<file path="config.mk">
export PLATFORM = asap7
export DESIGN_NAME = count_run_ctrl_flat
export DESIGN_NICKNAME = d
export VERILOG_FILES = /design/src/rtl/count_run_ctrl_pkg.sv /design/src/rtl/count_run_ctrl_if.sv /design/src/rtl/count_run_ctrl_btn_debounce.sv /design/src/rtl/count_run_ctrl.sv /design/src/flat_wrapper.sv
export SDC_FILE = /design/constraint.sdc
export NUM_CORES = 1
export LEC_CHECK = 0
export ABC_AREA = 1
export BUFFER_PORTS_ARGS = -buffer_cell BUFx2_ASAP7_75t_R
export CORE_MARGIN = 1.5
export CORE_UTILIZATION = 40
export CORNER = BC
export CTS_CLUSTER_DIAMETER = 20
export DETAILED_ROUTE_END_ITERATION = 8
export PLACE_DENSITY = 0.59
export SLEW_MARGIN = 20
export SYNTH_ARGS = -nofsm -noshare
export SYNTH_HDL_FRONTEND = slang
export SYNTH_SLANG_ARGS = --single-unit
</file>
<file path="constraint.sdc">
# times in ps, capacitances in fF
create_clock -name clk -period 170 [get_ports clk]
set_input_delay 51 -clock clk [delete_from_list [all_inputs] [get_ports clk]]
set_output_delay 51 -clock clk [all_outputs]
set_load 2 [all_outputs]
</file>
<file path="src/rtl/count_run_ctrl_pkg.sv">
// Shared types and constants for the counter run-control stage.
package count_run_ctrl_pkg;

  localparam int COUNT_W = 4;
  localparam logic [COUNT_W-1:0] CNT_TERM = 4'hF;

  localparam int NUM_BTN = 2;
  localparam int BTN_SS  = 0;
  localparam int BTN_CLR = 1;

  typedef enum logic [1:0] {
    ST_IDLE  = 2'b00,
    ST_RUN   = 2'b01,
    ST_PAUSE = 2'b10,
    ST_DONE  = 2'b11
  } state_t;

endpackage

</file>
<file path="src/rtl/count_run_ctrl_if.sv">
// Button inputs, counter feedback and control outputs of the run-control stage.
interface count_run_ctrl_if;
  import count_run_ctrl_pkg::*;

  logic               btn_start_stop;
  logic               btn_clear;
  logic [COUNT_W-1:0] count_in;
  logic               cnt_en;
  logic               cnt_clr;
  logic               running;
  logic [1:0]         state;

  modport master (
    input  btn_start_stop, btn_clear, count_in,
    output cnt_en, cnt_clr, running, state
  );

  modport slave (
    output btn_start_stop, btn_clear, count_in,
    input  cnt_en, cnt_clr, running, state
  );

endinterface

</file>
<file path="src/rtl/count_run_ctrl_btn_debounce.sv">
// 2-FF synchronizer, stable-sample debounce and one-cycle press pulse for one raw button.
module btn_debounce #(
  parameter int DEBOUNCE = 4
) (
  input  logic clk,
  input  logic resetn,
  input  logic raw,
  output logic press
);
  localparam int CW = $clog2(DEBOUNCE + 1);
  localparam logic [CW-1:0] CNT_LAST = CW'(DEBOUNCE - 1);

  logic          s1, s2;
  logic          level, level_q;
  logic [CW-1:0] cnt;

  always_ff @(posedge clk) begin
    if (!resetn) begin
      s1      <= 1'b0;
      s2      <= 1'b0;
      level   <= 1'b0;
      level_q <= 1'b0;
      press   <= 1'b0;
      cnt     <= '0;
    end else begin
      s1      <= raw;
      s2      <= s1;
      level_q <= level;
      press   <= level & ~level_q;
      // any sample agreeing with the level restarts the stability count
      if (s2 != level) begin
        if (cnt == CNT_LAST) begin
          level <= s2;
          cnt   <= '0;
        end else begin
          cnt <= cnt + CW'(1);
        end
      end else begin
        cnt <= '0;
      end
    end
  end

endmodule

</file>
<file path="src/rtl/count_run_ctrl.sv">
// Run/pause/done control for the 4-bit counter: debounced buttons in, prescaled
// count-enable and clear pulses out.
module count_run_ctrl
  import count_run_ctrl_pkg::*;
#(
  parameter int PRESCALE = 10,  // >= 2
  parameter int DEBOUNCE = 4,   // >= 1
  parameter int ONESHOT  = 0
) (
  input  logic             clk,
  input  logic             resetn,
  count_run_ctrl_if.master bus
);
  localparam int PW = $clog2(PRESCALE);
  localparam logic [PW-1:0] PRE_LAST = PW'(PRESCALE - 1);

  logic [NUM_BTN-1:0] raw, press;
  logic               ss, clr, term;

  state_t        state_q, state_d;
  logic [PW-1:0] pre_q, pre_d;
  logic          en_q, en_d, clr_q, clr_d, run_q;

  assign raw[BTN_SS]  = bus.btn_start_stop;
  assign raw[BTN_CLR] = bus.btn_clear;

  for (genvar i = 0; i < NUM_BTN; i++) begin : g_btn
    btn_debounce #(.DEBOUNCE(DEBOUNCE)) u_db (
      .clk    (clk),
      .resetn (resetn),
      .raw    (raw[i]),
      .press  (press[i])
    );
  end

  assign ss   = press[BTN_SS];
  assign clr  = press[BTN_CLR];
  assign term = (ONESHOT != 0) && (bus.count_in == CNT_TERM);

  always_comb begin
    state_d = state_q;
    pre_d   = pre_q;
    en_d    = 1'b0;
    clr_d   = 1'b0;
    case (state_q)
      ST_IDLE: begin
        if (clr)     clr_d   = 1'b1;
        else if (ss) state_d = ST_RUN;
      end
      ST_RUN: begin
        if (pre_q == PRE_LAST) begin
          pre_d = '0;
          en_d  = 1'b1;
        end else begin
          pre_d = pre_q + PW'(1);
        end
        // clear beats terminal stop, which beats start/stop; both kill a due tick
        if (clr) begin
          clr_d = 1'b1;
          en_d  = 1'b0;
        end else if (term) begin
          state_d = ST_DONE;
          en_d    = 1'b0;
        end else if (ss) begin
          state_d = ST_PAUSE;
        end
      end
      ST_PAUSE: begin
        if (clr) begin
          clr_d   = 1'b1;
          state_d = ST_IDLE;
        end else if (ss) begin
          state_d = ST_RUN;
        end
      end
      ST_DONE: begin
        if (clr) begin
          clr_d   = 1'b1;
          state_d = ST_IDLE;
        end
      end
      default: state_d = ST_IDLE;
    endcase
    // a fresh run or any clear starts the prescaler from zero; resume keeps it
    if (clr || (state_q == ST_IDLE && state_d == ST_RUN)) pre_d = '0;
  end

  always_ff @(posedge clk) begin
    if (!resetn) begin
      state_q <= ST_IDLE;
      pre_q   <= '0;
      en_q    <= 1'b0;
      clr_q   <= 1'b0;
      run_q   <= 1'b0;
    end else begin
      state_q <= state_d;
      pre_q   <= pre_d;
      en_q    <= en_d;
      clr_q   <= clr_d;
      run_q   <= (state_d == ST_RUN);
    end
  end

  assign bus.cnt_en  = en_q;
  assign bus.cnt_clr = clr_q;
  assign bus.running = run_q;
  assign bus.state   = state_q;

endmodule

</file>
<file path="src/flat_wrapper.sv">
// flat-port wrapper written by rule: the top's interface ports become plain ports
module count_run_ctrl_flat import count_run_ctrl_pkg::*;
#(
  parameter int PRESCALE = 10,         
  parameter int DEBOUNCE = 4,          
  parameter int ONESHOT  = 0
)
  (clk, resetn, bus_btn_start_stop, bus_btn_clear, bus_count_in, bus_cnt_en, bus_cnt_clr, bus_running, bus_state);
  count_run_ctrl_if bus_i ();
  input  logic clk;
  input  logic resetn;
  input wire logic [$bits(bus_i.btn_start_stop)-1:0] bus_btn_start_stop;
  input wire logic [$bits(bus_i.btn_clear)-1:0] bus_btn_clear;
  input wire logic [$bits(bus_i.count_in)-1:0] bus_count_in;
  output wire logic [$bits(bus_i.cnt_en)-1:0] bus_cnt_en;
  output wire logic [$bits(bus_i.cnt_clr)-1:0] bus_cnt_clr;
  output wire logic [$bits(bus_i.running)-1:0] bus_running;
  output wire logic [$bits(bus_i.state)-1:0] bus_state;
  assign bus_i.btn_start_stop = bus_btn_start_stop;
  assign bus_i.btn_clear = bus_btn_clear;
  assign bus_i.count_in = bus_count_in;
  assign bus_cnt_en = bus_i.cnt_en;
  assign bus_cnt_clr = bus_i.cnt_clr;
  assign bus_running = bus_i.running;
  assign bus_state = bus_i.state;
  count_run_ctrl #(.PRESCALE(PRESCALE), .DEBOUNCE(DEBOUNCE), .ONESHOT(ONESHOT)) u_core (.clk(clk), .resetn(resetn), .bus(bus_i));
endmodule
</file>
# Yosys cells after proc, flatten, opt, wreduce, memory -nomap -nowiden
# Cells that the tools add are included.
dict set report word_totals {
  reg_bits 25
  out_inout_bits 5
  wordCells 58
  in_bits 8
}
dict set report op_classes {
  n_addsub 3
  muxes 11
  reduce_logical 10
  n_bitwise 8
  eq_ne 9
}
# operator n
set ops {}
lappend ops {{$mux W2} 6}
lappend ops {{$reduce_or A3 Y1} 3}
lappend ops {{$pmux W2 S4} 1}
lappend ops {{$add A3 B1 Y3 const B} 2}
lappend ops {{$eq A3 B2 Y1 const B} 2}
lappend ops {{$not A1 Y1} 6}
lappend ops {{$add A4 B1 Y4 const B} 1}
lappend ops {{$eq A2 B1 Y1 const B} 2}
lappend ops {{$eq A2 B2 Y1 const B} 2}
lappend ops {{$eq A4 B4 Y1 const B} 1}
lappend ops {{$mux W4} 1}
lappend ops {{$reduce_and A2 Y1} 2}
lappend ops {{$reduce_or A4 Y1} 1}
lappend ops {{$mux W1} 3}
lappend ops {{$and A1 B1 Y1} 2}
lappend ops {{$logic_not A2 Y1} 1}
lappend ops {{$ne A1 B1 Y1} 2}
lappend ops {{$reduce_or A2 Y1} 1}
lappend ops {{$logic_and A1 B1 Y1} 1}
lappend ops {{$logic_or A1 B1 Y1} 1}

# Logic depth before layout (Yosys ltp)
# Gate-level depths: netlist (run 1).
dict set report logic_depth {
  word_depth 7
  mapped_depth 6
  ltp_nobuf 6
}

# Modules after synthesis
# From an unflattened synthesis (run 1), not the netlist that was laid out.
dict set report unflattened {
  hier_cells 111
  area_unflattened_um2 15.324
}
# mod cells_each area_per_inst_um2 n_inst
set by_module_without_submodules {}
lappend by_module_without_submodules {btn_debounce 27 4.024 2}
lappend by_module_without_submodules {count_run_ctrl 57 7.275 1}

# Least setup slack after synthesis (run 1)
# Ideal clock, no wire load.
dict set report synth_timing {
  path_type {input -> register}
  start {input resetn}
  end {register u_core.pre_q[3]}
  required_time_ps 154.8
  t_arrival_ps 118.8
  cell_stages 5
  setup_slack_ps 36.0
  setup_ps 15.2
  path_cell_list {BUFx4f > NAND2x1 > AOI21x1 > OAI21x1 > NOR2x2}
}
dict set report synth_via {
  elab_chain_cells 2
}
# item line_no
set synth_rtl {}
lappend synth_rtl {{start: declaration} flat_wrapper.sv:11} ;# input logic resetn;
lappend synth_rtl {{$not A1 Y1 (no source line)} -}
lappend synth_rtl {{$reduce_or A2 Y1 (no source line)} -}
lappend synth_rtl {{end signal: assignment} count_run_ctrl.sv:97} ;# pre_q <= pre_d;
lappend synth_rtl {{end: declaration} count_run_ctrl.sv:21} ;# logic [PW-1:0] pre_q, pre_d;
# No other way between the ends.
# A chain may end at the register's enable or synchronous reset.

# Worst setup path in the final report (run 1)
dict set report layout_timing {
  start {register u_core.state_q[1], in the netlist u_core.bus.state[1]}
  end {output bus_state[1]}
}
# item line_no
set layout_lines {}
lappend layout_lines {{start: declaration} count_run_ctrl.sv:20} ;# state_t state_q, state_d;
lappend layout_lines {{start signal: assignment} count_run_ctrl.sv:96} ;# state_q <= state_d;
lappend layout_lines {{end: declaration} flat_wrapper.sv:18} ;# output wire logic [$bits(bus_i.state)-1:0] bus_state;
# No word-level cell between the ends.

==> flow_metrics.env, run 1 <==
export IMPL_outcome="completed"
export IMPL_wl_per_cell_um=1.05
export IMPL_seqPwrFrac_pct=54.4
export IMPL_cpMaxStageDelayCell="DFFHQNx2"
export IMPL_p_leak_nw=10.3
export IMPL_yosysWarnings=1
export IMPL_tightest_slew_ps=44.4
export IMPL_grt_usage_pct=2.85
export IMPL_async_reset_ff_share_pct=0
export IMPL_dr_first_iter_drc_count=8
export IMPL_die_w_um=9.11
export IMPL_globalplace_congestion=0.465
export IMPL_tns_ps=0
export IMPL_crit_buf_inv=2
export IMPL_ys_seq_area_share_pct=48.8
export IMPL_setup_slack_ps=5.46
export IMPL_setup_violations=0
export IMPL_cp_endpoint="bus_state[1]"
export IMPL_dpl_cell_count=151
export IMPL_path_max_fanout=3
export IMPL_relSlewSlack_pct=86.1
export IMPL_h_tree_depth=1
export IMPL_switching_share_pct=19.6
export IMPL_crit_arrival_ps=114
export IMPL_timing_final_crit_share_pct=96.8
export IMPL_pre_cts_ws_ps=22.4
export IMPL_fmax_mhz=6080
export IMPL_syn2layout_area_growth_pct=17.4
export IMPL_r2r_slack_ps=36
export IMPL_clock_sinks=25
export IMPL_dp_hpwl_um=132
export IMPL_drt_wl_total_um=165
export IMPL_cts_tree="built"
export IMPL_cp_top_family="flip-flops"
export IMPL_clockBufferDepth=2
export IMPL_drv_slew=0
export IMPL_overflow=0
export IMPL_crit_start="u_core.bus.state[1]$_SDFF_PN0_"
export IMPL_via_per_inst=4.73
export IMPL_drive_gt1_share_pct=34.5
export IMPL_rsz0062_at_grt="false"
export IMPL_rr_worst_depth=6
export IMPL_yosysTopAreaCell="DFFHQNx1"
export IMPL_dpl_cell_area_um2=16.6
export IMPL_pwr_share_comb_pct=3.3
export IMPL_stdcell_count=157
export IMPL_core_area_um2=35.9
export IMPL_synth_area_leaders="DFFHQNx1 (49%), NOR2x1 (8.8%), AND2x2 (5.3%)"
export IMPL_synth_top_area_share_pct=48.8
export IMPL_r2r_start="u_core.bus.state[0]$_SDFF_PN0_"
export IMPL_worstSetupPathType="flip-flop to primary output"
export IMPL_synth_main_ff_cell="DFFHQNx1"
export IMPL_worst_path_stages=2
export IMPL_synth_seq_cells=25
export IMPL_fin_crit_ps=165
export IMPL_die_h_um=9.11
export IMPL_worstSetupStartpointType="flip-flop"
export IMPL_initial_utilization_pct=41.6
export IMPL_final_cell_mix="DFFHQNx1 (24), NOR2x1 (15), BUFx2 (10)"
export IMPL_core_rowCount=22
export IMPL_hold_class="primary input to flip-flop"
export IMPL_hold_viol_final=0
export IMPL_reg2reg_to="u_core.pre_q[3]$_SDFFE_PP0P_"
export IMPL_grt_pass1_wl_um=299
export IMPL_fin_area_um2=17.5
export IMPL_crit_path_max_incr_delay_ps=53
export IMPL_root_buffer="BUFx2"
export IMPL_cts_buffers=3
export IMPL_antenna_cells=0
export IMPL_num_vias=743
export IMPL_clk_latency_ps=37
export IMPL_p_int_mw=0.330
export IMPL_grt_max_degree=16
export IMPL_ant_nets=0
export IMPL_syn_inst=101
export IMPL_crit_required_ps=119
export IMPL_setup_worst_path_end_class="primary output"
export IMPL_syn_num_nets=109
export IMPL_nNetsFinal=122
export IMPL_powerDensity_mw_per_mm2=23500
export IMPL_clkTransAtPathRegs_ps=33
export IMPL_syn_area_per_cell_um2=0.148
export IMPL_net_switching_power_mw=0.0807
export IMPL_synth_area_um2=14.9
export IMPL_boundaryPins=13
export IMPL_finClkSkew_ps=3.38
export IMPL_io_buffers=8
export IMPL_firstDrtPassIters=3
export IMPL_ir_drop_v=0.00834
export IMPL_crit_path_cell_trace="INVx5, BUFx6f"
export IMPL_grt_pass1_vias=769
export IMPL_dieArea_um2=83.0
export IMPL_power_frac_clock_pct=42.3
export IMPL_final_common_cell="DFFHQNx1"
export IMPL_drv_cap=0
export IMPL_drc=0
export IMPL_synth_cell_types=25
==> synth_stat cells, types with 2 or more instances <==
library cell  instances
DFFHQNx1             25
NOR2x1               15
AND2x2                9
INVx1                 8
AOI21x1               6
NAND2x1               5
OAI21x1               5
NOR2x2                3
NOR3x1                3
AO21x1                2
AOI211x1              2
INVx2                 2
NAND2x2               2
NAND3x1               2
XNOR2x2               2
==> area by class of cell <==
cell class / count / area [µm²]
tap: 44 / 1.28
sequential: 25 / 7.30
clock buffer: 4 / 0.656
inverter: 13 / 0.729
timing repair buffer: 10 / 0.831
multi-input combinational: 61 / 6.72
fill: 191 / 18.4
==> cells by family after synthesis <==
family / after synthesis / synth area share (%)
and+or+nand+nor: 42 / 29.0
buffers and inverters: 15 / 6.15
DFF: 25 / 48.8
xor gates and xnor gates: 3 / 3.22
AOI/OAI and AO/OA: 16 / 12.8
==> routing by layer <==
metal | vias up | wire, µm | track usage (%) | share of wire [%]
M7 | - | 0 | 0 | 0
M6 | 0 | 0 | 0 | 0
M5 | 0 | 3 | 1.11 | 1.8
M4 | 3 | 12 | 1.48 | 7.3
M3 | 9 | 79 | 5.58 | 48
M2 | 395 | 70 | 5.78 | 42
M1 | 336 | - | - | -
==> power by group through the flow <==
| stage | combinational [mW] | clock [mW] | sequential (mW) |
|---|---|---|---|
| 2_1_floorplan | 0.0122 | 0 | 0.232 |
| 3_3_place_gp | 0.0136 | 0 | 0.232 |
| 3_5_place_dp | 0.0137 | 0 | 0.232 |
| 4_1_cts | 0.0137 | 0.178 | 0.224 |
| 5_1_grt | 0.0142 | 0.182 | 0.224 |
| 6_report | 0.0136 | 0.174 | 0.224 |
==> worst min-delay path by stage <==
stage	slack [ps]	depth (start not counted)	to	startpoint
after CTS	21	2	u_core.g_btn[0].u_db.s1$_SDFF_PN0_	bus_btn_start_stop
after global routing	19	2	u_core.g_btn[0].u_db.s1$_SDFF_PN0_	bus_btn_start_stop
after floorplan	33	1	u_core.g_btn[0].u_db.s2$_SDFF_PN0_	u_core.g_btn[0].u_db.s1$_SDFF_PN0_
final	22	2	u_core.g_btn[0].u_db.s1$_SDFF_PN0_	bus_btn_start_stop
after detailed placement	33	1	u_core.g_btn[0].u_db.s2$_SDFF_PN0_	u_core.g_btn[0].u_db.s1$_SDFF_PN0_
after global placement	33	1	u_core.g_btn[1].u_db.s2$_SDFF_PN0_	u_core.g_btn[1].u_db.s1$_SDFF_PN0_
==> state kept, by name, indices dropped and copies added, names as in the netlist <==
signal	flops
u_core.g_btn.u_db.s2	2
u_core.bus.running	1
u_core.bus.cnt_clr	1
u_core.g_btn.u_db.level_q	2
u_core.pre_q	4
u_core.g_btn.u_db.s1	2
u_core.g_btn.u_db.press	2
u_core.bus.cnt_en	1
u_core.g_btn.u_db.level	2
u_core.g_btn.u_db.cnt	6
u_core.bus.state	2
==> timing repair <==
| item | 4_1_cts | 5_1_grt |
|---|---|---|
| hold buffers | 0 | 0 |
| cloned | 0 | 0 |
| setup buffers | 2 | 0 |
| resized for setup | 1 | 3 |
| endpoints found under the setup margin | 2 | 1 |
==> worst reg2reg max path: stages, from the launching register on <==
cell and delay, ps:
DFFHQNx1 45, BUFx3 19, NOR2x2 17, NAND2x2 13, OAI21x1 15, NAND2x2 10
NOR2x2 7
==> stage by stage <==
stage	hold WS, ps	util [%]	power [mW]
after floorplan	32.7	-	0.245
after global placement	33.2	46.2	0.246
after detailed placement	33.2	46.2	0.246
after CTS	20.7	48.6	0.415
after global routing	19.3	48.8	0.420
final	21.8	48.8	0.411
(Power assumes the default switching activity.)
==> run 2, diff against run 1 <==
--- a/config.mk
+++ b/config.mk
@@ -7,11 +7,12 @@
 export LEC_CHECK = 0
 export ABC_AREA = 1
 export BUFFER_PORTS_ARGS = -buffer_cell BUFx2_ASAP7_75t_R
-export CORE_MARGIN = 1.5
+export CORE_MARGIN = 1
 export CORE_UTILIZATION = 40
 export CORNER = BC
 export CTS_CLUSTER_DIAMETER = 20
 export DETAILED_ROUTE_END_ITERATION = 8
+export MAX_ROUTING_LAYER = M5
 export PLACE_DENSITY = 0.59
 export SLEW_MARGIN = 20
 export SYNTH_ARGS = -nofsm -noshare
==> flow_metrics.env, run 2 (synthesis gave the netlist of run 1 again) <==
export IMPL_clockBufferDepth=2
export IMPL_grt_usage_pct=4.65
export IMPL_fin_area_um2=17.1
export IMPL_initial_utilization_pct=41.6
export IMPL_nNetsFinal=122
export IMPL_setup_worst_path_end_class="primary output"
export IMPL_worstSetupPathType="flip-flop to primary output"
export IMPL_tns_ps=0
export IMPL_postLayoutCoreUtil_pct=47.6
export IMPL_grt_max_degree=14
export IMPL_antenna_cells=0
export IMPL_drv_cap=0
export IMPL_cts_hold_buf=0
export IMPL_firstDrtPassIters=2
export IMPL_dpl_cell_count=151
export IMPL_crit_arrival_ps=114
export IMPL_crit_path_max_incr_delay_ps=55
export IMPL_powerDensity_mw_per_mm2=19600
export IMPL_crit_path_cell_trace="INVx5, BUFx3"
export IMPL_hold_class="primary input to flip-flop"
export IMPL_dr_first_iter_drc_count=9
export IMPL_cp_top_family="flip-flops"
export IMPL_p_leak_nw=9.71
export IMPL_relSlewSlack_pct=86.1
export IMPL_finClkSkew_ps=2.82
export IMPL_worstSetupStartpointType="flip-flop"
export IMPL_top_register="u_core.g_btn.u_db.cnt"
export IMPL_wirelength_m2_um=74
export IMPL_crit_start="u_core.bus.state[1]$_SDFF_PN0_"
export IMPL_core_area_um2=35.9
export IMPL_drive_gt1_share_pct=34.5
export IMPL_dr_wl_m3_um=74
export IMPL_h_tree_depth=1
export IMPL_core_rowCount=22
export IMPL_cts_tree="built"
export IMPL_ir_drop_v=0.00472
export IMPL_die_w_um=8.11
export IMPL_final_fill_count=176
export IMPL_drt_wl_total_um=162
export IMPL_crit_buf_inv=2
export IMPL_syn2layout_area_growth_pct=14.5
export IMPL_clkTransAtPathRegs_ps=30
export IMPL_largest_registers="u_core.g_btn.u_db.cnt (6), u_core.pre_q (4)"
export IMPL_num_vias=745
export IMPL_fin_crit_ps=165
export IMPL_dp_hpwl_um=128
export IMPL_outcome="completed"
export IMPL_power_mw=0.335
export IMPL_fmax_mhz=6060
export IMPL_path_max_fanout=3
export IMPL_via_per_inst=4.75
export IMPL_cts_buffers=3
export IMPL_min_delay_start="bus_btn_start_stop"
export IMPL_final_common_cell="DFFHQNx1"
export IMPL_grt_pass1_vias=760
export IMPL_boundaryPins=13
export IMPL_dieArea_um2=65.8
export IMPL_clock_sinks=25
export IMPL_drc=0
export IMPL_rsz0062_at_grt="false"
export IMPL_regArea_um2=7.30
export IMPL_dpl_cell_area_um2=16.6
export IMPL_multi_input_area_um2=6.72
export IMPL_final_cell_mix="DFFHQNx1 (24), NOR2x1 (15), BUFx2 (11)"
export IMPL_grt_pass1_wl_um=302
export IMPL_cpMaxStageDelayCell="DFFHQNx2"
export IMPL_setup_violations=0
export IMPL_tightest_slew_ps=44.4
export IMPL_ant_nets=0
export IMPL_root_buffer="BUFx2"
export IMPL_hold_viol_final=0
export IMPL_timing_final_crit_share_pct=97.0
export IMPL_die_h_um=8.11
export IMPL_crit_required_ps=119
export IMPL_stdcell_count=157
export IMPL_globalplace_congestion=0.518
export IMPL_r2r_start="u_core.bus.state[1]$_SDFF_PN0_"
export IMPL_io_buffers=8
export IMPL_overflow=0
export IMPL_wl_per_cell_um=1.03
export IMPL_largest_reg_flops=6
export IMPL_clk_latency_ps=36
export IMPL_m4_length_um=8
export IMPL_drv_slew=0
## run 2: changes by cell type in the layout (fill, tap and decap cells not counted)
| cell | before | now |
|---|---|---|
| BUFx2 | 10 | 11 |
| BUFx24 | 1 | 0 |
| BUFx3 | 2 | 3 |
| BUFx6f | 1 | 0 |
## run 2: final cells by class
cell class                 instances  share of cell area (%)
sequential                        25                    42.7
multi-input combinational         61                    39.3
tap                               44                    7.50
timing repair buffer              10                    4.52
inverter                          13                    4.26
clock buffer                       4                    1.71
## run 2: path summary, 6_finish.rpt
path	endpoint	slack, ps	cells after the start
worst max-delay path	bus_state[1]	5	2
worst min-delay path	u_core.g_btn[0].u_db.s1$_SDFF_PN0_	23	2
worst max register to register	u_core.pre_q[3]$_SDFFE_PP0P_	28	7
worst min register to register	u_core.g_btn[1].u_db.s2$_SDFF_PN0_	34	1
## run 2: per-stage QoR
step	hold slack, ps	worst slack, ps
floorplan	32.7	36.0
global placement	33.2	22.6
detailed placement	33.3	21.6
CTS	22.5	0.593
global route	21.0	0.366
finish	22.9	5.11
## run 2: what timing repair did
action	4_1_cts	5_1_grt
pin swaps	0	0
gates resized for setup	1	1
setup endpoints to repair	2	1
setup buffers	1	1
## run 2: metal layers
layer | share of wire, % | vias to the layer above | track usage (%)
M2 | 46 | 387 | 8.07
M7 | 0 | - | -
M6 | 0 | 0 | -
M1 | - | 336 | -
M4 | 4.9 | 6 | 1.31
M5 | 3.1 | 0 | 1.57
M3 | 46 | 16 | 6.56
## run 2: report_power, final
part	leakage (nW)	internal, mW	switching [mW]
combinational	5.38	0.00547	0.00807
sequential	4.15	0.222	0.00161
clock	0.174	0.0317	0.0660
==> run 3, diff against run 2 <==
--- a/config.mk
+++ b/config.mk
@@ -10,6 +10,7 @@
 export CORE_MARGIN = 1
 export CORE_UTILIZATION = 40
 export CORNER = BC
+export CTS_BUF_LIST = BUFx8_ASAP7_75t_R
 export CTS_CLUSTER_DIAMETER = 20
 export DETAILED_ROUTE_END_ITERATION = 8
 export MAX_ROUTING_LAYER = M5
==> flow_metrics.env, run 3 (synthesis gave the netlist of run 1 again) <==
export IMPL_die_h_um=8.11
export IMPL_reg2reg_to="u_core.pre_q[3]$_SDFFE_PP0P_"
export IMPL_dr_first_iter_drc_count=12
export IMPL_tightest_slew_ps=44.4
export IMPL_pwr_share_comb_pct=3.5
export IMPL_r2r_slack_ps=40
export IMPL_path_max_fanout=3
export IMPL_io_buffers=8
export IMPL_final_fill_count=178
export IMPL_finClkSkew_ps=1.28
export IMPL_worstSetupStartpointType="flip-flop"
export IMPL_clockBufferDepth=2
export IMPL_firstDrtPassIters=2
export IMPL_clkTransAtPathRegs_ps=13
export IMPL_die_w_um=8.11
export IMPL_powerDensity_mw_per_mm2=22700
export IMPL_timing_final_crit_share_pct=97.5
export IMPL_setup_violations=0
export IMPL_grt_pass1_vias=761
export IMPL_fin_hold_ws_ps=27.0
export IMPL_num_vias=729
export IMPL_dieArea_um2=65.8
export IMPL_boundaryPins=13
export IMPL_antenna_cells=0
export IMPL_initial_utilization_pct=41.6
export IMPL_grt_pass1_wl_um=303
export IMPL_relSlewSlack_pct=86.1
export IMPL_grt_usage_pct=4.69
export IMPL_whs_endpoint="u_core.g_btn[0].u_db.s1$_SDFF_PN0_"
export IMPL_drive_gt1_share_pct=31.5
export IMPL_multi_input_area_um2=6.72
export IMPL_cts_hold_buf=0
export IMPL_p_int_mw=0.311
export IMPL_core_area_um2=35.9
export IMPL_tns_ps=0
export IMPL_grt_max_degree=14
export IMPL_power_frac_clock_pct=38.7
export IMPL_globalplace_congestion=0.518
export IMPL_top_register="u_core.g_btn.u_db.cnt"
export IMPL_ir_drop_v=0.00589
export IMPL_via_per_inst=4.70
export IMPL_overflow=0
export IMPL_holdPathStages=2
export IMPL_cts_tree="built"
export IMPL_wl_per_cell_um=1.04
export IMPL_final_common_cell="DFFHQNx1"
export IMPL_drv_cap=0
export IMPL_largest_reg_flops=6
export IMPL_ant_nets=0
export IMPL_stdcell_count=155
export IMPL_net_switching_power_mw=0.0789
export IMPL_dpl_cell_count=151
export IMPL_p_leak_nw=9.67
export IMPL_syn2layout_area_growth_pct=15.0
export IMPL_setup_slack_ps=4.22
export IMPL_min_delay_start="bus_btn_start_stop"
export IMPL_dp_hpwl_um=128
export IMPL_hold_viol_final=0
export IMPL_cts_buffers=3
export IMPL_setup_worst_path_end_class="primary output"
export IMPL_outcome="completed"
export IMPL_root_buffer="BUFx8"
export IMPL_core_rowCount=22
export IMPL_drt_wl_total_um=161
export IMPL_cts_setup_buffers=0
export IMPL_crit_arrival_ps=115
export IMPL_pre_cts_ws_ps=21.6
export IMPL_drv_slew=0
export IMPL_clock_sinks=25
export IMPL_drc=0
export IMPL_h_tree_depth=1
export IMPL_fin_crit_ps=166
export IMPL_crit_required_ps=119
export IMPL_clk_latency_ps=35
export IMPL_rr_worst_depth=6
export IMPL_switching_share_pct=20.2
export IMPL_nNetsFinal=120
export IMPL_largest_registers="u_core.g_btn.u_db.cnt (6), u_core.pre_q (4)"
export IMPL_regArea_um2=7.29
export IMPL_rsz0062_at_grt="false"
export IMPL_hold_class="primary input to flip-flop"
export IMPL_final_cell_mix="DFFHQNx1 (25), NOR2x1 (15), INVx1 (9), AND2x2 (9), BUFx2 (8)"
export IMPL_worstSetupPathType="flip-flop to primary output"
export IMPL_seqPwrFrac_pct=57.8
export IMPL_r2r_start="u_core.bus.state[1]$_SDFF_PN0_"
export IMPL_cts_resized_gates=0
export IMPL_fmax_mhz=6030
-- run 3: changes by cell type in the layout (fill, tap and decap cells not counted), sizes merged --
cell / change
BUF: -3
INV: +1
-- run 3: worst max-delay path: stages, from the launching register on --
cell and delay (ps):
DFFHQNx1 48, INVx2 14, BUFx2 17
-- run 3: metal layers --
layer,share of wire [%],up-vias,routed length [µm],track usage [%]
M3,45,14,73,6.61
M2,45,377,73,7.91
M4,5.6,6,9,1.62
M1,-,332,-,-
M6,0,0,0,-
M7,0,-,0,-
M5,3.1,0,5,1.57
-- run 3: layout make-up --
type / instances / share of cell area, %
Clock buffer: 3 / 3.06
Clock inverter: 1 / 0.255
Inverter: 13 / 4.24
Multi-Input combinational cell: 61 / 39.1
Sequential cell: 25 / 42.4
Tap cell: 44 / 7.47
Timing Repair Buffer: 8 / 3.40
-- run 3: how the worst max path moves through the flow --
stage / end / start / slack, ps / cells past startpoint
3_3_place_gp: u_core.pre_q[3]$_SDFFE_PP0P_ / resetn / 23 / 5
4_1_cts: bus_state[0] / u_core.bus.state[0]$_SDFF_PN0_ / 4 / 2
3_5_place_dp: u_core.pre_q[3]$_SDFFE_PP0P_ / resetn / 22 / 5
5_1_grt: bus_state[0] / u_core.bus.state[0]$_SDFF_PN0_ / 0.7 / 2
2_1_floorplan: u_core.pre_q[3]$_SDFFE_PP0P_ / resetn / 36 / 5
6_report: bus_state[0] / u_core.bus.state[0]$_SDFF_PN0_ / 4 / 2
-- run 3: metrics by stage --
stage                     util, %  instance area, µm²  power (mW)
after floorplan                 -                14.9       0.245
after global routing         47.8                17.2       0.399
after detailed placement     46.2                16.6       0.246
after CTS                    47.8                17.2       0.393
final                        47.8                17.2       0.390
after global placement       46.2                16.6       0.246
-- run 3: power groups by stage --
stage | Sequential [mW] | Combinational, mW | Clock, mW
CTS | 0.225 | 0.0137 | 0.154
global route | 0.225 | 0.0144 | 0.160
global placement | 0.232 | 0.0136 | 0
detailed placement | 0.232 | 0.0137 | 0
floorplan | 0.232 | 0.0122 | 0
finish | 0.225 | 0.0135 | 0.151
